## src/rtl/stuff_or_data_demapper_if.sv

```systemverilog
// rtl/stuff_or_data_demapper_if.sv - payload stream in, extracted client data and status out
// master drives the payload side (frame-overhead parser), slave is the demapper.
interface stuff_or_data_demapper_if #(
  parameter int MPT_W  = 8,
  parameter int DATA_W = 8
);
  logic [MPT_W-1:0]  pm;
  logic [MPT_W-1:0]  cm;
  logic              valid_in;
  logic              sof;
  logic [DATA_W-1:0] din;
  logic [DATA_W-1:0] dout;
  logic              dout_valid;
  logic              sof_out;
  logic              ds;
  logic              frame_done;
  logic              err_sof_early;
  logic              err_sof_late;
  logic              err_cfg;

  modport master (
    output pm, cm, valid_in, sof, din,
    input  dout, dout_valid, sof_out, ds, frame_done,
           err_sof_early, err_sof_late, err_cfg
  );

  modport slave (
    input  pm, cm, valid_in, sof, din,
    output dout, dout_valid, sof_out, ds, frame_done,
           err_sof_early, err_sof_late, err_cfg
  );
endinterface

```

## src/rtl/stuff_or_data_demapper.sv

```systemverilog
// rtl/stuff_or_data_demapper.sv - sigma-delta stuff/data demapper with frame alignment checks
// Regenerates the transmitter's per-position decision from latched pm/cm and forwards data words only.
module stuff_or_data_demapper #(
  parameter int MPT_W  = 8,
  parameter int DATA_W = 8
) (
  input logic clk,
  input logic rst,
  stuff_or_data_demapper_if.slave bus
);
  typedef enum logic {IDLE, FRAME} state_t;

  state_t            state, state_n;
  logic [MPT_W-1:0]  pos, pos_n;
  logic [MPT_W:0]    acc, acc_n;
  logic [MPT_W-1:0]  pm_l, pm_n;
  logic [MPT_W-1:0]  cm_l, cm_n;
  logic              first, first_n;
  logic [DATA_W-1:0] dout_r, dout_n;
  logic              ds_r, ds_n;
  logic              dv_r, dv_n;
  logic              sofo_r, sofo_n;
  logic              fd_r, fd_n;
  logic              early_r, early_n;
  logic              late_r, late_n;
  logic              cfg_r, cfg_n;

  logic              cfg_ok;
  logic              decide;
  logic              first_use;
  logic [MPT_W-1:0]  pm_use, cm_use, pos_use;
  logic [MPT_W:0]    acc_base, s;

  assign cfg_ok = (bus.pm != '0) && (bus.cm <= bus.pm);

  always_ff @(posedge clk or posedge rst) begin
    if (rst) begin
      state   <= IDLE;
      pos     <= '0;
      acc     <= '0;
      pm_l    <= '0;
      cm_l    <= '0;
      first   <= 1'b0;
      dout_r  <= '0;
      ds_r    <= 1'b0;
      dv_r    <= 1'b0;
      sofo_r  <= 1'b0;
      fd_r    <= 1'b0;
      early_r <= 1'b0;
      late_r  <= 1'b0;
      cfg_r   <= 1'b0;
    end else begin
      state   <= state_n;
      pos     <= pos_n;
      acc     <= acc_n;
      pm_l    <= pm_n;
      cm_l    <= cm_n;
      first   <= first_n;
      dout_r  <= dout_n;
      ds_r    <= ds_n;
      dv_r    <= dv_n;
      sofo_r  <= sofo_n;
      fd_r    <= fd_n;
      early_r <= early_n;
      late_r  <= late_n;
      cfg_r   <= cfg_n;
    end
  end

  always_comb begin
    state_n   = state;
    pos_n     = pos;
    acc_n     = acc;
    pm_n      = pm_l;
    cm_n      = cm_l;
    first_n   = first;
    dout_n    = dout_r;
    ds_n      = ds_r;
    dv_n      = 1'b0;
    sofo_n    = 1'b0;
    fd_n      = 1'b0;
    early_n   = 1'b0;
    late_n    = 1'b0;
    cfg_n     = 1'b0;
    decide    = 1'b0;
    first_use = first;
    pm_use    = pm_l;
    cm_use    = cm_l;
    acc_base  = acc;
    pos_use   = pos + 1'b1;
    s         = '0;

    if (bus.valid_in) begin
      if (bus.sof) begin
        // Any sof inside a frame abandons it, even when the new config is rejected.
        early_n = (state == FRAME);
        if (!cfg_ok) begin
          cfg_n   = 1'b1;
          state_n = IDLE;
        end else begin
          decide    = 1'b1;
          pm_use    = bus.pm;
          cm_use    = bus.cm;
          pm_n      = bus.pm;
          cm_n      = bus.cm;
          acc_base  = '0;
          pos_use   = {{(MPT_W-1){1'b0}}, 1'b1};
          first_use = 1'b1;
        end
      end else if (state == FRAME) begin
        decide = 1'b1;
      end else begin
        late_n = 1'b1;
      end
    end

    if (decide) begin
      s     = acc_base + {1'b0, cm_use};
      ds_n  = (s >= {1'b0, pm_use});
      acc_n = ds_n ? (s - {1'b0, pm_use}) : s;
      pos_n = pos_use;
      if (ds_n) begin
        dout_n = bus.din;
        dv_n   = 1'b1;
        sofo_n = first_use;
      end
      first_n = first_use && !ds_n;
      if (pos_use == pm_use) begin
        fd_n    = 1'b1;
        state_n = IDLE;
      end else begin
        state_n = FRAME;
      end
    end
  end

  assign bus.dout          = dout_r;
  assign bus.ds            = ds_r;
  assign bus.dout_valid    = dv_r;
  assign bus.sof_out       = sofo_r;
  assign bus.frame_done    = fd_r;
  assign bus.err_sof_early = early_r;
  assign bus.err_sof_late  = late_r;
  assign bus.err_cfg       = cfg_r;
endmodule

```

## src/flat_wrapper.sv

```systemverilog
// flat-port wrapper written by rule: the top's interface ports become plain ports
module stuff_or_data_demapper_flat 
#(
  parameter int MPT_W  = 8,
  parameter int DATA_W = 8
)
  (clk, rst, bus_pm, bus_cm, bus_valid_in, bus_sof, bus_din, bus_dout, bus_dout_valid, bus_sof_out, bus_ds, bus_frame_done, bus_err_sof_early, bus_err_sof_late, bus_err_cfg);
  stuff_or_data_demapper_if #(.MPT_W(MPT_W), .DATA_W(DATA_W)) bus_i ();
  input logic clk;
  input logic rst;
  input wire logic [$bits(bus_i.pm)-1:0] bus_pm;
  input wire logic [$bits(bus_i.cm)-1:0] bus_cm;
  input wire logic [$bits(bus_i.valid_in)-1:0] bus_valid_in;
  input wire logic [$bits(bus_i.sof)-1:0] bus_sof;
  input wire logic [$bits(bus_i.din)-1:0] bus_din;
  output wire logic [$bits(bus_i.dout)-1:0] bus_dout;
  output wire logic [$bits(bus_i.dout_valid)-1:0] bus_dout_valid;
  output wire logic [$bits(bus_i.sof_out)-1:0] bus_sof_out;
  output wire logic [$bits(bus_i.ds)-1:0] bus_ds;
  output wire logic [$bits(bus_i.frame_done)-1:0] bus_frame_done;
  output wire logic [$bits(bus_i.err_sof_early)-1:0] bus_err_sof_early;
  output wire logic [$bits(bus_i.err_sof_late)-1:0] bus_err_sof_late;
  output wire logic [$bits(bus_i.err_cfg)-1:0] bus_err_cfg;
  assign bus_i.pm = bus_pm;
  assign bus_i.cm = bus_cm;
  assign bus_i.valid_in = bus_valid_in;
  assign bus_i.sof = bus_sof;
  assign bus_i.din = bus_din;
  assign bus_dout = bus_i.dout;
  assign bus_dout_valid = bus_i.dout_valid;
  assign bus_sof_out = bus_i.sof_out;
  assign bus_ds = bus_i.ds;
  assign bus_frame_done = bus_i.frame_done;
  assign bus_err_sof_early = bus_i.err_sof_early;
  assign bus_err_sof_late = bus_i.err_sof_late;
  assign bus_err_cfg = bus_i.err_cfg;
  stuff_or_data_demapper #(.MPT_W(MPT_W), .DATA_W(DATA_W)) u_core (.clk(clk), .rst(rst), .bus(bus_i));
endmodule
```

## config.mk

```make
export PLATFORM = asap7
export DESIGN_NAME = stuff_or_data_demapper_flat
export DESIGN_NICKNAME = d
export VERILOG_FILES = /design/src/rtl/stuff_or_data_demapper_if.sv /design/src/rtl/stuff_or_data_demapper.sv /design/src/flat_wrapper.sv
export SDC_FILE = /design/constraint.sdc
export NUM_CORES = 1
export LEC_CHECK = 0
export ABC_CLOCK_PERIOD_IN_PS = 1320
export BUFFER_PORTS_ARGS = -buffer_cell BUFx2_ASAP7_75t_R
export CORE_ASPECT_RATIO = 2
export CORE_MARGIN = 1
export CORE_UTILIZATION = 49
export CORNER = WC
export DETAILED_ROUTE_END_ITERATION = 8
export PLACE_DENSITY = 0.76
export SYNTH_ARGS = -nofsm -noshare
export SYNTH_HDL_FRONTEND = slang
export SYNTH_SLANG_ARGS = --single-unit
```

## constraint.sdc

```tcl
# times in ps, capacitances in fF
create_clock -name clk -period 1320 [get_ports clk]
set_input_delay 198 -clock clk [delete_from_list [all_inputs] [get_ports clk]]
set_output_delay 198 -clock clk [all_outputs]
set_load 5 [all_outputs]
```

==> qor.txt, run 1 <==
CP dominant cell by count - INVx1
endpoint class of the critical path - flop
final clock skew - 6.31 ps
Max Slew Vio Count - 0
Clk pin slew, worst setup/hold paths - 44 ps
worst-margin pin slew - 192 ps
final instance area - 60.0 um2
CP Cell Sequence - BUFx2 > OR4x1 > OR5x1 > NAND2x2 > NOR3x1 > NAND2x1 > OA21x2 > INVx1 > AND2x2 > FAx1 > INVx1 > FAx1 > INVx1 > FAx1 > INVx1 > MAJx2 > MAJx2 > AO22x2 > OA211x2 > NOR2x1 > OA21x2
initial DRC count - 56
XOR/XNOR share of the synthesized area - 0.102
largest net degree at the start of global routing - 31
post-synthesis compound-gate area fraction - 0.213
die area - 156 um2
Required @ worst endpoint - 1379 ps
setup slack, reg-to-reg - 440 ps
Adder-Cell Fraction of Synth Area - 0.0364
Final min period - 1141 ps
number of global-route vias before repair - 3333
Final Hold Violating Endpoints - 0
largest family of logic cells by synthesized area - compound AO/OA/AOI/OAI gates
WP data arrival - 1200 ps
Synth Area per Inst - 0.137 um2
Wirelength per Cell - 1.74 um
crit path max fanout - 19
hold path start - u_core.acc[8]$_DFFE_PP0P_
Nets - 492
Mapped Cells - 387
Detailed Routing Iterations Pass 1 - 2
HP Class - reg2reg
Starting Density - 0.497
Crit Path Class - in2reg
post-cts sizing count - 0
WHS Endpoint - u_core.acc[8]$_DFFE_PP0P_
DR vias/cell - 6.26
Placement Cell Area - 59.0 um2
Hold Crit Depth - 1
Peak VDD IR - 1.18 mV
Clk Latency, worst-skew pair - 86 ps
ys async rst share - 1.00
Root Buffer - BUFx4
Critical R2R Capture - u_core.bus.dout[7]$_DFFE_PP0P_
Ant. Diodes - 0
die height - 16.7 um
fraction of layout instances using a drive strength above 1 - 0.372
hpwl dp - 769 um
clock sink count - 50
Slew headroom - 0.400
#FFs+latches synth - 50
final period utilization - 0.865
placer congestion estimate - 0.557
hold buffers post-CTS - 0
synth warn - 1
most frequent cells in the layout - 50 x INVx1, 50 x DFFASRHQNx1, 50 x TIEHIx1, 48 x BUFx2, 39 x OA21x2
GRT Resource Usage Total - 0.0799
setup violators final - 0
RSZ-0062 raised after global routing - no
max_cap viols - 0
top_reg_cell synth - DFFASRHQNx1
Synth cell types - 37
worst r2r src - u_core.acc[1]$_DFFE_PP0P_
io pins - 43
CTS Buf Count - 5
via count - 3570
H-tree depth - 2
simple-gate area share of the yosys netlist - 0.195
PortBufs - 42
Critical Path Start Type - input pin
Setup TNS Final - 0 ps
Max Fclk - 876 MHz
core area - 106 um2
Power Dens Cells - 3990 mW/mm2
number of remaining DRC errors - 0
Fin Hold WS - 85.2 ps
leakage - 0.514 uW
drt total wl - 993 um
Layout area overhead - 13.5%
outcome - finished, final reports clean
remaining antenna violation count after routing - 0
slowest CP cell - OA211x2
worst reg2reg path depth - 15
first-pass GRT wire length - 1600 um
placement row count - 54
Longest Clk Path Bufs - 2
Die Wd - 9.34 um
CTS tree - built
global route overflow - 0
sequential share of the synthesized area - 0.359
Synth Cell Area - 52.9 um2
Crit path largest cell delay - 95 ps
final design utilization - 0.564
setup repair bufs after CTS - 0
## stage by stage
stage / std cells / worst slack [ps] / total power (uW)
floorplan: 436 / 125 / 216
global placement: 562 / 109 / 220
detailed placement: 562 / 93.9 / 221
CTS: 570 / 190 / 240
global route: 570 / 146 / 249
finish: 570 / 179 / 239
## per-layer routing
metal | global-route usage | wire length, um | vias up
M1 | - | - | 1367
M2 | 0.176 | 352 | 1992
M3 | 0.168 | 518 | 178
M4 | 0.0144 | 80 | 33
M5 | 0.0305 | 42 | 0
M6 | 0 | 0 | 0
M7 | 0 | 0 | -
## worst max-delay path, delay by kind of cell
kind | cells | cell delay (ps)
and+or+nand+nor | 7 | 417
buffers and inverters | 5 | 143
adders and majority gates | 5 | 191
AOI/OAI and AO/OA | 4 | 242
## cell families after synthesis
logic type                 Yosys count
and+or+nand+nor                    113
AOI/OAI and AO/OA                   95
buffers and inverters               82
DFF                                 50
xor gates and xnor gates            33
adders and majority gates           13
other                                1
## worst max path at each step
| stage | startpoint | end | slack (ps) | depth (start not counted) |
|---|---|---|---|---|
| floorplan | bus_pm[6] | u_core.acc[4]$_DFFE_PP0P_ | 125 | 24 |
| global placement | bus_pm[7] | u_core.bus.dout[1]$_DFFE_PP0P_ | 109 | 21 |
| detailed placement | bus_pm[7] | u_core.bus.dout[6]$_DFFE_PP0P_ | 94 | 21 |
| CTS | bus_pm[0] | u_core.bus.dout[7]$_DFFE_PP0P_ | 190 | 21 |
| global route | bus_pm[0] | u_core.bus.dout[5]$_DFFE_PP0P_ | 146 | 21 |
| finish | bus_pm[0] | u_core.bus.dout[7]$_DFFE_PP0P_ | 179 | 21 |
## flip-flops by register name, indices dropped and copies added (netlist names)
signal,count
u_core.acc,9
u_core.bus.dout,8
u_core.bus.dout_valid,1
u_core.bus.ds,1
u_core.bus.err_cfg,1
u_core.bus.err_sof_early,1
u_core.bus.err_sof_late,1
u_core.bus.frame_done,1
u_core.bus.sof_out,1
u_core.cm_l,8
u_core.first,1
u_core.pm_l,8
u_core.pos,8
u_core.state,1
## where the power goes
group	switching, uW	internal [uW]	leakage [uW]
Sequential	12.4	51.2	0.124
Combinational	74.3	81.9	0.378
Clock	12.6	6.51	0.0130
Total	99.3	140	0.514
## synth_stat cells (9+ instances only)
master       instances  area [um2]
OA21x2              39        3.98
AND3x1              14        1.22
DFFASRHQNx1         50        19.0
NOR2x1              13        1.14
BUFx2               16        1.17
OR2x2                9       0.787
XNOR2x2             19        3.05
BUFx3               10       0.875
OAI21x1             14        1.63
OR4x1               12        1.22
AO21x1              14        1.22
XOR2x2               9        1.44
OR3x1               15        1.31
AND2x2              12        1.05
INVx1               51        2.23
NAND2x1             30        2.62
MAJx2               10        1.31
## cell type report
| type | instances | area [um2] |
|---|---|---|
| clock inverters | 3 | 0.496 |
| well taps | 108 | 3.15 |
| multi-input cells | 254 | 28.9 |
| clock buffers | 5 | 0.510 |
| inverters | 51 | 2.25 |
| tie cells | 50 | 2.19 |
| flip-flops and latches | 50 | 19.0 |
| fillers | 594 | 46.3 |
| repair buffers | 49 | 3.59 |
Power figures use the tool's default switching activity.
==> inputs of run 2 (changes only) <==
- ABC_AREA: unset -> 1
- CTS_BUF_LIST: unset -> BUFx16f_ASAP7_75t_R
- PLACE_DENSITY: 0.76 -> 0.75
==> run 2 against run 1 <==
Against the previous run:
- via count grew 21%
- wire length grew 28%
- critical path depth grew 4
- critical endpoint is now u_core.bus.dout[5]$_DFFE_PP0P_
- first-iteration DRC count grew 34%
- global-route usage grew 1.0 points
- synthesized cell count grew 32%
- non-clock buffer count grew 3
- sequential share of layout area shrank 5.9 points
==> qor.txt, run 2 <==
sequential share of the synthesized area - 0.297 (was 0.359)
top cells by area, synth - DFFASRHQNx1 30%, OAI21x1 9.5%, NOR2x1 9.2% (was DFFASRHQNx1 36%, OA21x2 7.5%, XNOR2x2 5.8%)
final clock skew - 4.17 ps (was 6.31 ps)
initial DRC count - 75 (was 56)
Nets - 633 (was 492)
Longest Clk Path Bufs - 2 (unchanged)
filler cell count in the final layout - 694 (was 594)
first-pass GRT wire length - 2060 um (was 1600 um)
Top reg by flops - u_core.acc (unchanged)
setup repair bufs after CTS - 0 (unchanged)
Final min period - 1192 ps (was 1141 ps)
PortBufs - 42 (unchanged)
most frequent cells in the layout - 93 x INVx1, 67 x NOR2x1, 52 x OAI21x1 (was 50 x INVx1, 50 x DFFASRHQNx1, 50 x TIEHIx1, 48 x BUFx2, 39 x OA21x2)
post-synth top area share - 0.297 (was 0.359)
leakage - 0.637 uW (was 0.514 uW)
fraction of layout instances using a drive strength above 1 - 0.234 (was 0.372)
remaining antenna violation count after routing - 0 (unchanged)
crit path max fanout - 16 (was 19)
most common cell in the netlist - INVx1 (unchanged)
Clk pin slew, worst setup/hold paths - 18 ps (was 44 ps)
Detailed Routing Iterations Pass 1 - 4 (was 2)
commonest non-fill, non-tap cell in the layout - INVx1
top_reg_cell synth - DFFASRHQNx1 (unchanged)
Setup TNS Final - 0 ps (unchanged)
XOR/XNOR share of the synthesized area - 0.0784 (was 0.102)
worst-margin pin slew - 235 ps (was 192 ps)
core area - 127 um2 (was 106 um2)
die height - 18.1 um (was 16.7 um)
Max Slew Vio Count - 0 (unchanged)
hpwl dp - 1070 um (was 769 um)
post-cts sizing count - 0 (unchanged)
Synth Cell Area - 63.8 um2 (was 52.9 um2)
number of global-route vias before repair - 4254 (was 3333)
Wirelength per Cell - 1.77 um (was 1.74 um)
Synth Area per Inst - 0.125 um2 (was 0.137 um2)
placer congestion estimate - 0.634 (was 0.557)
RSZ-0062 raised after global routing - no (unchanged)
max FFs per register - 9 (unchanged)
synth warn - 1 (unchanged)
WP data arrival - 1216 ps (was 1200 ps)
io pins - 43 (unchanged)
Critical Path Start Type - input pin (unchanged)
via count - 4327 (was 3570)
post-synthesis compound-gate area fraction - 0.228 (was 0.213)
Slew headroom - 0.265 (was 0.400)
Layout area overhead - 15.5% (was 13.5%)
max_cap viols - 0 (unchanged)
Die Wd - 10.1 um (was 9.34 um)
H-tree depth - 2 (unchanged)
outcome - finished, final reports clean (unchanged)
largest family of logic cells by synthesized area - simple AND/OR/NAND/NOR gates (was compound AO/OA/AOI/OAI gates)
#FFs+latches synth - 50 (unchanged)
Ant. Diodes - 0 (unchanged)
endpoint class of the critical path - flop (unchanged)
setup violators final - 0 (unchanged)
Mapped Cells - 510 (was 387)
ys async rst share - 1.00 (unchanged)
drt total wl - 1270 um (was 993 um)
Peak VDD IR - 1.29 mV (was 1.18 mV)
Adder-Cell Fraction of Synth Area - 0.00960 (was 0.0364)
number of remaining DRC errors - 0 (unchanged)
largest net degree at the start of global routing - 36 (was 31)
Max Fclk - 839 MHz (was 876 MHz)
final period utilization - 0.903 (was 0.865)
die area - 182 um2 (was 156 um2)
placement row count - 59 (was 54)
Fin Hold WS - 81.5 ps (was 85.2 ps)
DR vias/cell - 6.00 (was 6.26)
Synth cell types - 34 (was 37)
GRT Resource Usage Total - 0.0902 (was 0.0799)
CTS tree - built (unchanged)
CTS Buf Count - 5 (unchanged)
Crit Path Class - in2reg (unchanged)
Final Hold Violating Endpoints - 0 (unchanged)
simple-gate area share of the yosys netlist - 0.295 (was 0.195)
Synth top cells by count - 94 x INVx1, 67 x NOR2x1, 52 x OAI21x1 (was 51 x INVx1, 50 x DFFASRHQNx1, 39 x OA21x2)
Power Dens Cells - 3910 mW/mm2 (was 3990 mW/mm2)
clock sink count - 50 (unchanged)
Root Buffer - BUFx16f (was BUFx4)
Starting Density - 0.501 (was 0.497)
Synth area leader - DFFASRHQNx1 (unchanged)
Required @ worst endpoint - 1343 ps (was 1379 ps)
global route overflow - 0 (unchanged)
Clk Latency, worst-skew pair - 59 ps (was 86 ps)
HP Class - reg2reg (unchanged)
hold buffers post-CTS - 0 (unchanged)
==> run 2: cell types whose count changed after synthesis, moves of 27 or more <==
cell     before  now
AOI21x1       1   35
INVx1        51   94
NOR2x1       13   67
OA21x2       39   12
OAI21x1      14   52
==> run 2: path summary, 6_finish.rpt <==
path	start	end	slack, ps	cells past startpoint
max in group asynchronous	rst	u_core.pos[5]$_DFFE_PP0P_	970	3
worst min-delay path	u_core.bus.dout[0]$_DFFE_PP0P_	u_core.bus.dout[0]$_DFFE_PP0P_	81	1
worst min register to register	u_core.bus.dout[0]$_DFFE_PP0P_	u_core.bus.dout[0]$_DFFE_PP0P_	81	1
worst max register to register	u_core.cm_l[1]$_DFF_PP0_	u_core.bus.dout[5]$_DFFE_PP0P_	454	19
worst max-delay path	bus_pm[0]	u_core.bus.dout[5]$_DFFE_PP0P_	128	25
min in group asynchronous	rst	u_core.cm_l[0]$_DFF_PP0_	170	2
==> run 2: area by class of cell <==
cell class	instances	area, um2	area share
Tie cell	50	2.19	0.0297
Tap cell	118	3.44	0.0467
Clock inverter	3	0.248	0.00337
Clock buffer	5	1.60	0.0218
Sequential cell	50	19.0	0.257
Multi-Input combinational cell	345	38.9	0.529
Timing Repair Buffer	52	3.91	0.0531
Inverter	98	4.36	0.0592
==> run 2: report_power, final <==
| group | switching [uW] | internal [uW] | leakage [uW] | total, uW |
|---|---|---|---|---|
| Clock | 14.3 | 21.3 | 0.0393 | 35.6 |
| Combinational | 117 | 75.7 | 0.483 | 193 |
| Sequential | 8.64 | 50.0 | 0.114 | 58.8 |
==> run 2: critical path: stages <==
cell	delay, ps
BUFx2	31
INVx1	27
NOR2x1	30
NOR2x1	23
NAND2x1	17
NOR2x1	25
NAND2x2	19
INVx1	18
OAI21x1	45
NOR2x1	70
BUFx2	79
NOR2x1	42
AO21x1	66
FAx1	45
INVx1	28
FAx1	61
INVx1	37
FAx1	63
NAND3x1	36
AOI21x1	32
AOI21x1	44
AOI21x1	48
BUFx5	86
NAND2x2	23
OAI21x1	15
==> run 2: kinds of logic after synthesis <==
group	count (synthesis)
and+or+nand+nor	182
DFF	50
AOI/OAI and AO/OA	129
adders and majority gates	3
xor gates and xnor gates	31
buffers and inverters	114
other	1
==> run 2: routing by layer <==
metal | vias up | wire length, um | share of wire | global-route usage
M1 | 1717 | - | - | -
M2 | 2420 | 370 | 0.29 | 0.155
M3 | 151 | 793 | 0.62 | 0.231
M4 | 39 | 57 | 0.045 | 0.0115
M5 | 0 | 53 | 0.042 | 0.0305
M6 | 0 | 0 | 0 | 0
M7 | - | 0 | 0 | 0
==> run 2: through the flow <==
step,std cells,util,cell area [um2],setup WS [ps],power [uW]
final,721,0.578,73.6,128,288
after floorplan,559,-,65.9,180,228
after CTS,721,0.578,73.6,133,288
after global routing,721,0.578,73.6,85.0,299
after detailed placement,713,0.564,71.8,71.3,252
after global placement,713,0.564,71.8,96.3,249
==> inputs of run 3 (changes only) <==
- CORE_UTILIZATION: 49 -> 45
- PLACE_DENSITY: 0.75 -> 0.77
- TNS_END_PERCENT: unset -> 10
==> run 3 against run 2 <==
Against the previous run:
- register-to-register slack better by 13 ps
- sequential power barely moved
- sequential share of layout area is the same
- wire length shrank 11%
- first-iteration DRC count decreased by 11%
- maximum frequency grew 2.7%
- power fell by 1.3%
- die area up 7.5%
- critical path type unchanged
==> qor.txt, run 3 (synthesis results as in run 2) <==
Wirelength per Cell - 1.57 um (was 1.77 um)
Final min period - 1160 ps (was 1192 ps)
remaining antenna violation count after routing - 0 (unchanged)
first-pass GRT wire length - 1900 um (was 2060 um)
number of remaining DRC errors - 0 (unchanged)
commonest non-fill, non-tap cell in the layout - INVx1 (unchanged)
final instance area - 73.6 um2 (unchanged)
io pins - 43 (unchanged)
WHS Endpoint - u_core.bus.dout[6]$_DFFE_PP0P_ (was u_core.bus.dout[0]$_DFFE_PP0P_)
placer congestion estimate - 0.572 (was 0.634)
fin worst setup slack - 160 ps (was 128 ps)
CTS tree - built (unchanged)
Sw Pwr - 136 uW (was 140 uW)
Longest Clk Path Bufs - 2 (unchanged)
Placement Cell Area - 71.8 um2 (unchanged)
setup slack, reg-to-reg - 467 ps (was 454 ps)
Required @ worst endpoint - 1343 ps (about the same)
endpoint class of the critical path - flop (unchanged)
Post-Place Cells - 718 (was 713)
via count - 4321 (was 4327)
worst-margin pin slew - 226 ps (was 235 ps)
hpwl dp - 933 um (was 1070 um)
die height - 18.8 um (was 18.1 um)
Clk pin slew, worst setup/hold paths - 19 ps (was 18 ps)
WP data arrival - 1184 ps (was 1216 ps)
hold buffers post-CTS - 0 (unchanged)
Ant. Diodes - 0 (unchanged)
Root Buffer - BUFx16f (unchanged)
max FFs per register - 9 (unchanged)
outcome - finished, final reports clean (unchanged)
core area - 140 um2 (was 127 um2)
most frequent cells in the layout - 93 x INVx1, 67 x NOR2x1, 52 x OAI21x1 (unchanged)
Die Wd - 10.4 um (was 10.1 um)
GRT Resource Usage Total - 0.0735 (was 0.0902)
Worst Setup SP - bus_cm[5] (was bus_pm[0])
leakage - 0.633 uW (was 0.637 uW)
M4 routed wirelength - 61 um (was 57 um)
CTS Buf Count - 5 (unchanged)
worst reg2reg path depth - 18 (was 19)
final clock skew - 4.30 ps (was 4.17 ps)
Logic pwr share - 0.669 (was 0.672)
Nets - 632 (was 633)
die area - 196 um2 (was 182 um2)
PortBufs - 42 (unchanged)
Peak VDD IR - 1.21 mV (was 1.29 mV)
number of global-route vias before repair - 4161 (was 4254)
Critical Path Start Type - input pin (unchanged)
dpl ws - 99.1 ps (was 71.3 ps)
largest net degree at the start of global routing - 28 (was 36)
placement row count - 62 (was 59)
final period utilization - 0.879 (was 0.903)
Starting Density - 0.455 (was 0.501)
hold path start - u_core.bus.dout[6]$_DFFE_PP0P_ (was u_core.bus.dout[0]$_DFFE_PP0P_)
M3 WL - 631 um (was 793 um)
Crit Path Class - in2reg (unchanged)
Final Hold Violating Endpoints - 0 (unchanged)
P_int - 147 uW (about the same)
worst r2r src - u_core.cm_l[1]$_DFF_PP0_ (unchanged)
clock sink count - 50 (unchanged)
Critical R2R Capture - u_core.bus.sof_out$_DFF_PP0_ (was u_core.bus.dout[5]$_DFFE_PP0P_)
drt total wl - 1140 um (was 1270 um)
Detailed Routing Iterations Pass 1 - 3 (was 4)
Clk Latency, worst-skew pair - 58 ps (was 59 ps)
WL M2 - 413 um (was 370 um)
H-tree depth - 2 (unchanged)
max_cap viols - 0 (unchanged)
HP Class - reg2reg (unchanged)
DR vias/cell - 5.95 (was 6.00)
filler cell count in the final layout - 764 (was 694)
Layout area overhead - 15.5% (unchanged)
clock network power share - 0.125 (was 0.124)
Slew headroom - 0.295 (was 0.265)
post-cts sizing count - 0 (unchanged)
Seq pwr share - 0.206 (was 0.204)
Hold Crit Depth - 1 (unchanged)
RSZ-0062 raised after global routing - no (unchanged)
Max Slew Vio Count - 0 (unchanged)
Setup TNS Final - 0 ps (unchanged)
initial DRC count - 67 (was 75)
Top reg by flops - u_core.acc (unchanged)
Max Fclk - 862 MHz (was 839 MHz)
Finished Layout Cells - 726 (was 721)
global route overflow - 0 (unchanged)
setup violators final - 0 (unchanged)
Sw Share - 0.480 (was 0.486)
Power Dens Cells - 3850 mW/mm2 (was 3910 mW/mm2)
crit path max fanout - 20 (was 16)
setup repair bufs after CTS - 0 (unchanged)
fraction of layout instances using a drive strength above 1 - 0.233 (was 0.234)
[run 3: layer usage]
metal | vias up | share of wire | track usage
M4 | 32 | 0.054 | 0.0131
M5 | 0 | 0.027 | 0.0188
M7 | - | 0 | 0
M2 | 2416 | 0.36 | 0.155
M6 | 0 | 0 | 0
M1 | 1713 | - | -
M3 | 160 | 0.55 | 0.167
[run 3: area by class of cell]
class / count / area [um2] / area share
multi-input combinational: 345 / 38.9 / 0.529
sequential: 50 / 19.0 / 0.257
inverter: 98 / 4.36 / 0.0592
timing repair buffer: 51 / 3.73 / 0.0507
tap: 124 / 3.62 / 0.0491
tie: 50 / 2.19 / 0.0297
clock buffer: 5 / 1.60 / 0.0218
clock inverter: 3 / 0.248 / 0.00337
[run 3: stage by stage]
step            util  power, uW  hold slack, ps
6_report       0.526        284            82.0
5_1_grt        0.526        296            84.8
4_1_cts        0.526        285            83.0
3_5_place_dp   0.512        249            82.6
3_3_place_gp   0.512        247            82.1
2_1_floorplan      -        228            79.0
[run 3: power groups by stage]
| stage | sequential, uW | clock [uW] | combinational, uW |
|---|---|---|---|
| floorplan | 58.0 | 0 | 170 |
| global placement | 59.0 | 0 | 188 |
| detailed placement | 59.2 | 0 | 190 |
| CTS | 58.7 | 35.7 | 190 |
| global route | 59.3 | 37.0 | 200 |
| finish | 58.6 | 35.5 | 190 |
[run 3: how the worst max path moves through the flow]
stage,slack [ps],cells past startpoint,to
global placement,113,25,u_core.bus.sof_out$_DFF_PP0_
finish,160,25,u_core.bus.sof_out$_DFF_PP0_
detailed placement,99,25,u_core.bus.sof_out$_DFF_PP0_
CTS,156,25,u_core.bus.sof_out$_DFF_PP0_
floorplan,180,26,u_core.bus.sof_out$_DFF_PP0_
global route,102,25,u_core.bus.sof_out$_DFF_PP0_
[run 3: critical path: stages]
cell     delay [ps]
BUFx2            38
XOR2x2           56
NOR2x1           22
NAND2x2          23
INVx2            19
NAND2x2          21
INVx1            16
OAI21x1          61
OAI21x1          46
NOR2x1           41
INVx1            29
AND2x2           37
XOR2x2           51
INVx1            20
FAx1             35
INVx1            28
FAx1             60
INVx1            36
FAx1             60
NAND3x1          35
AOI21x1          32
AOI21x1          44
AOI21x1          25
BUFx3            88
OA21x2           55
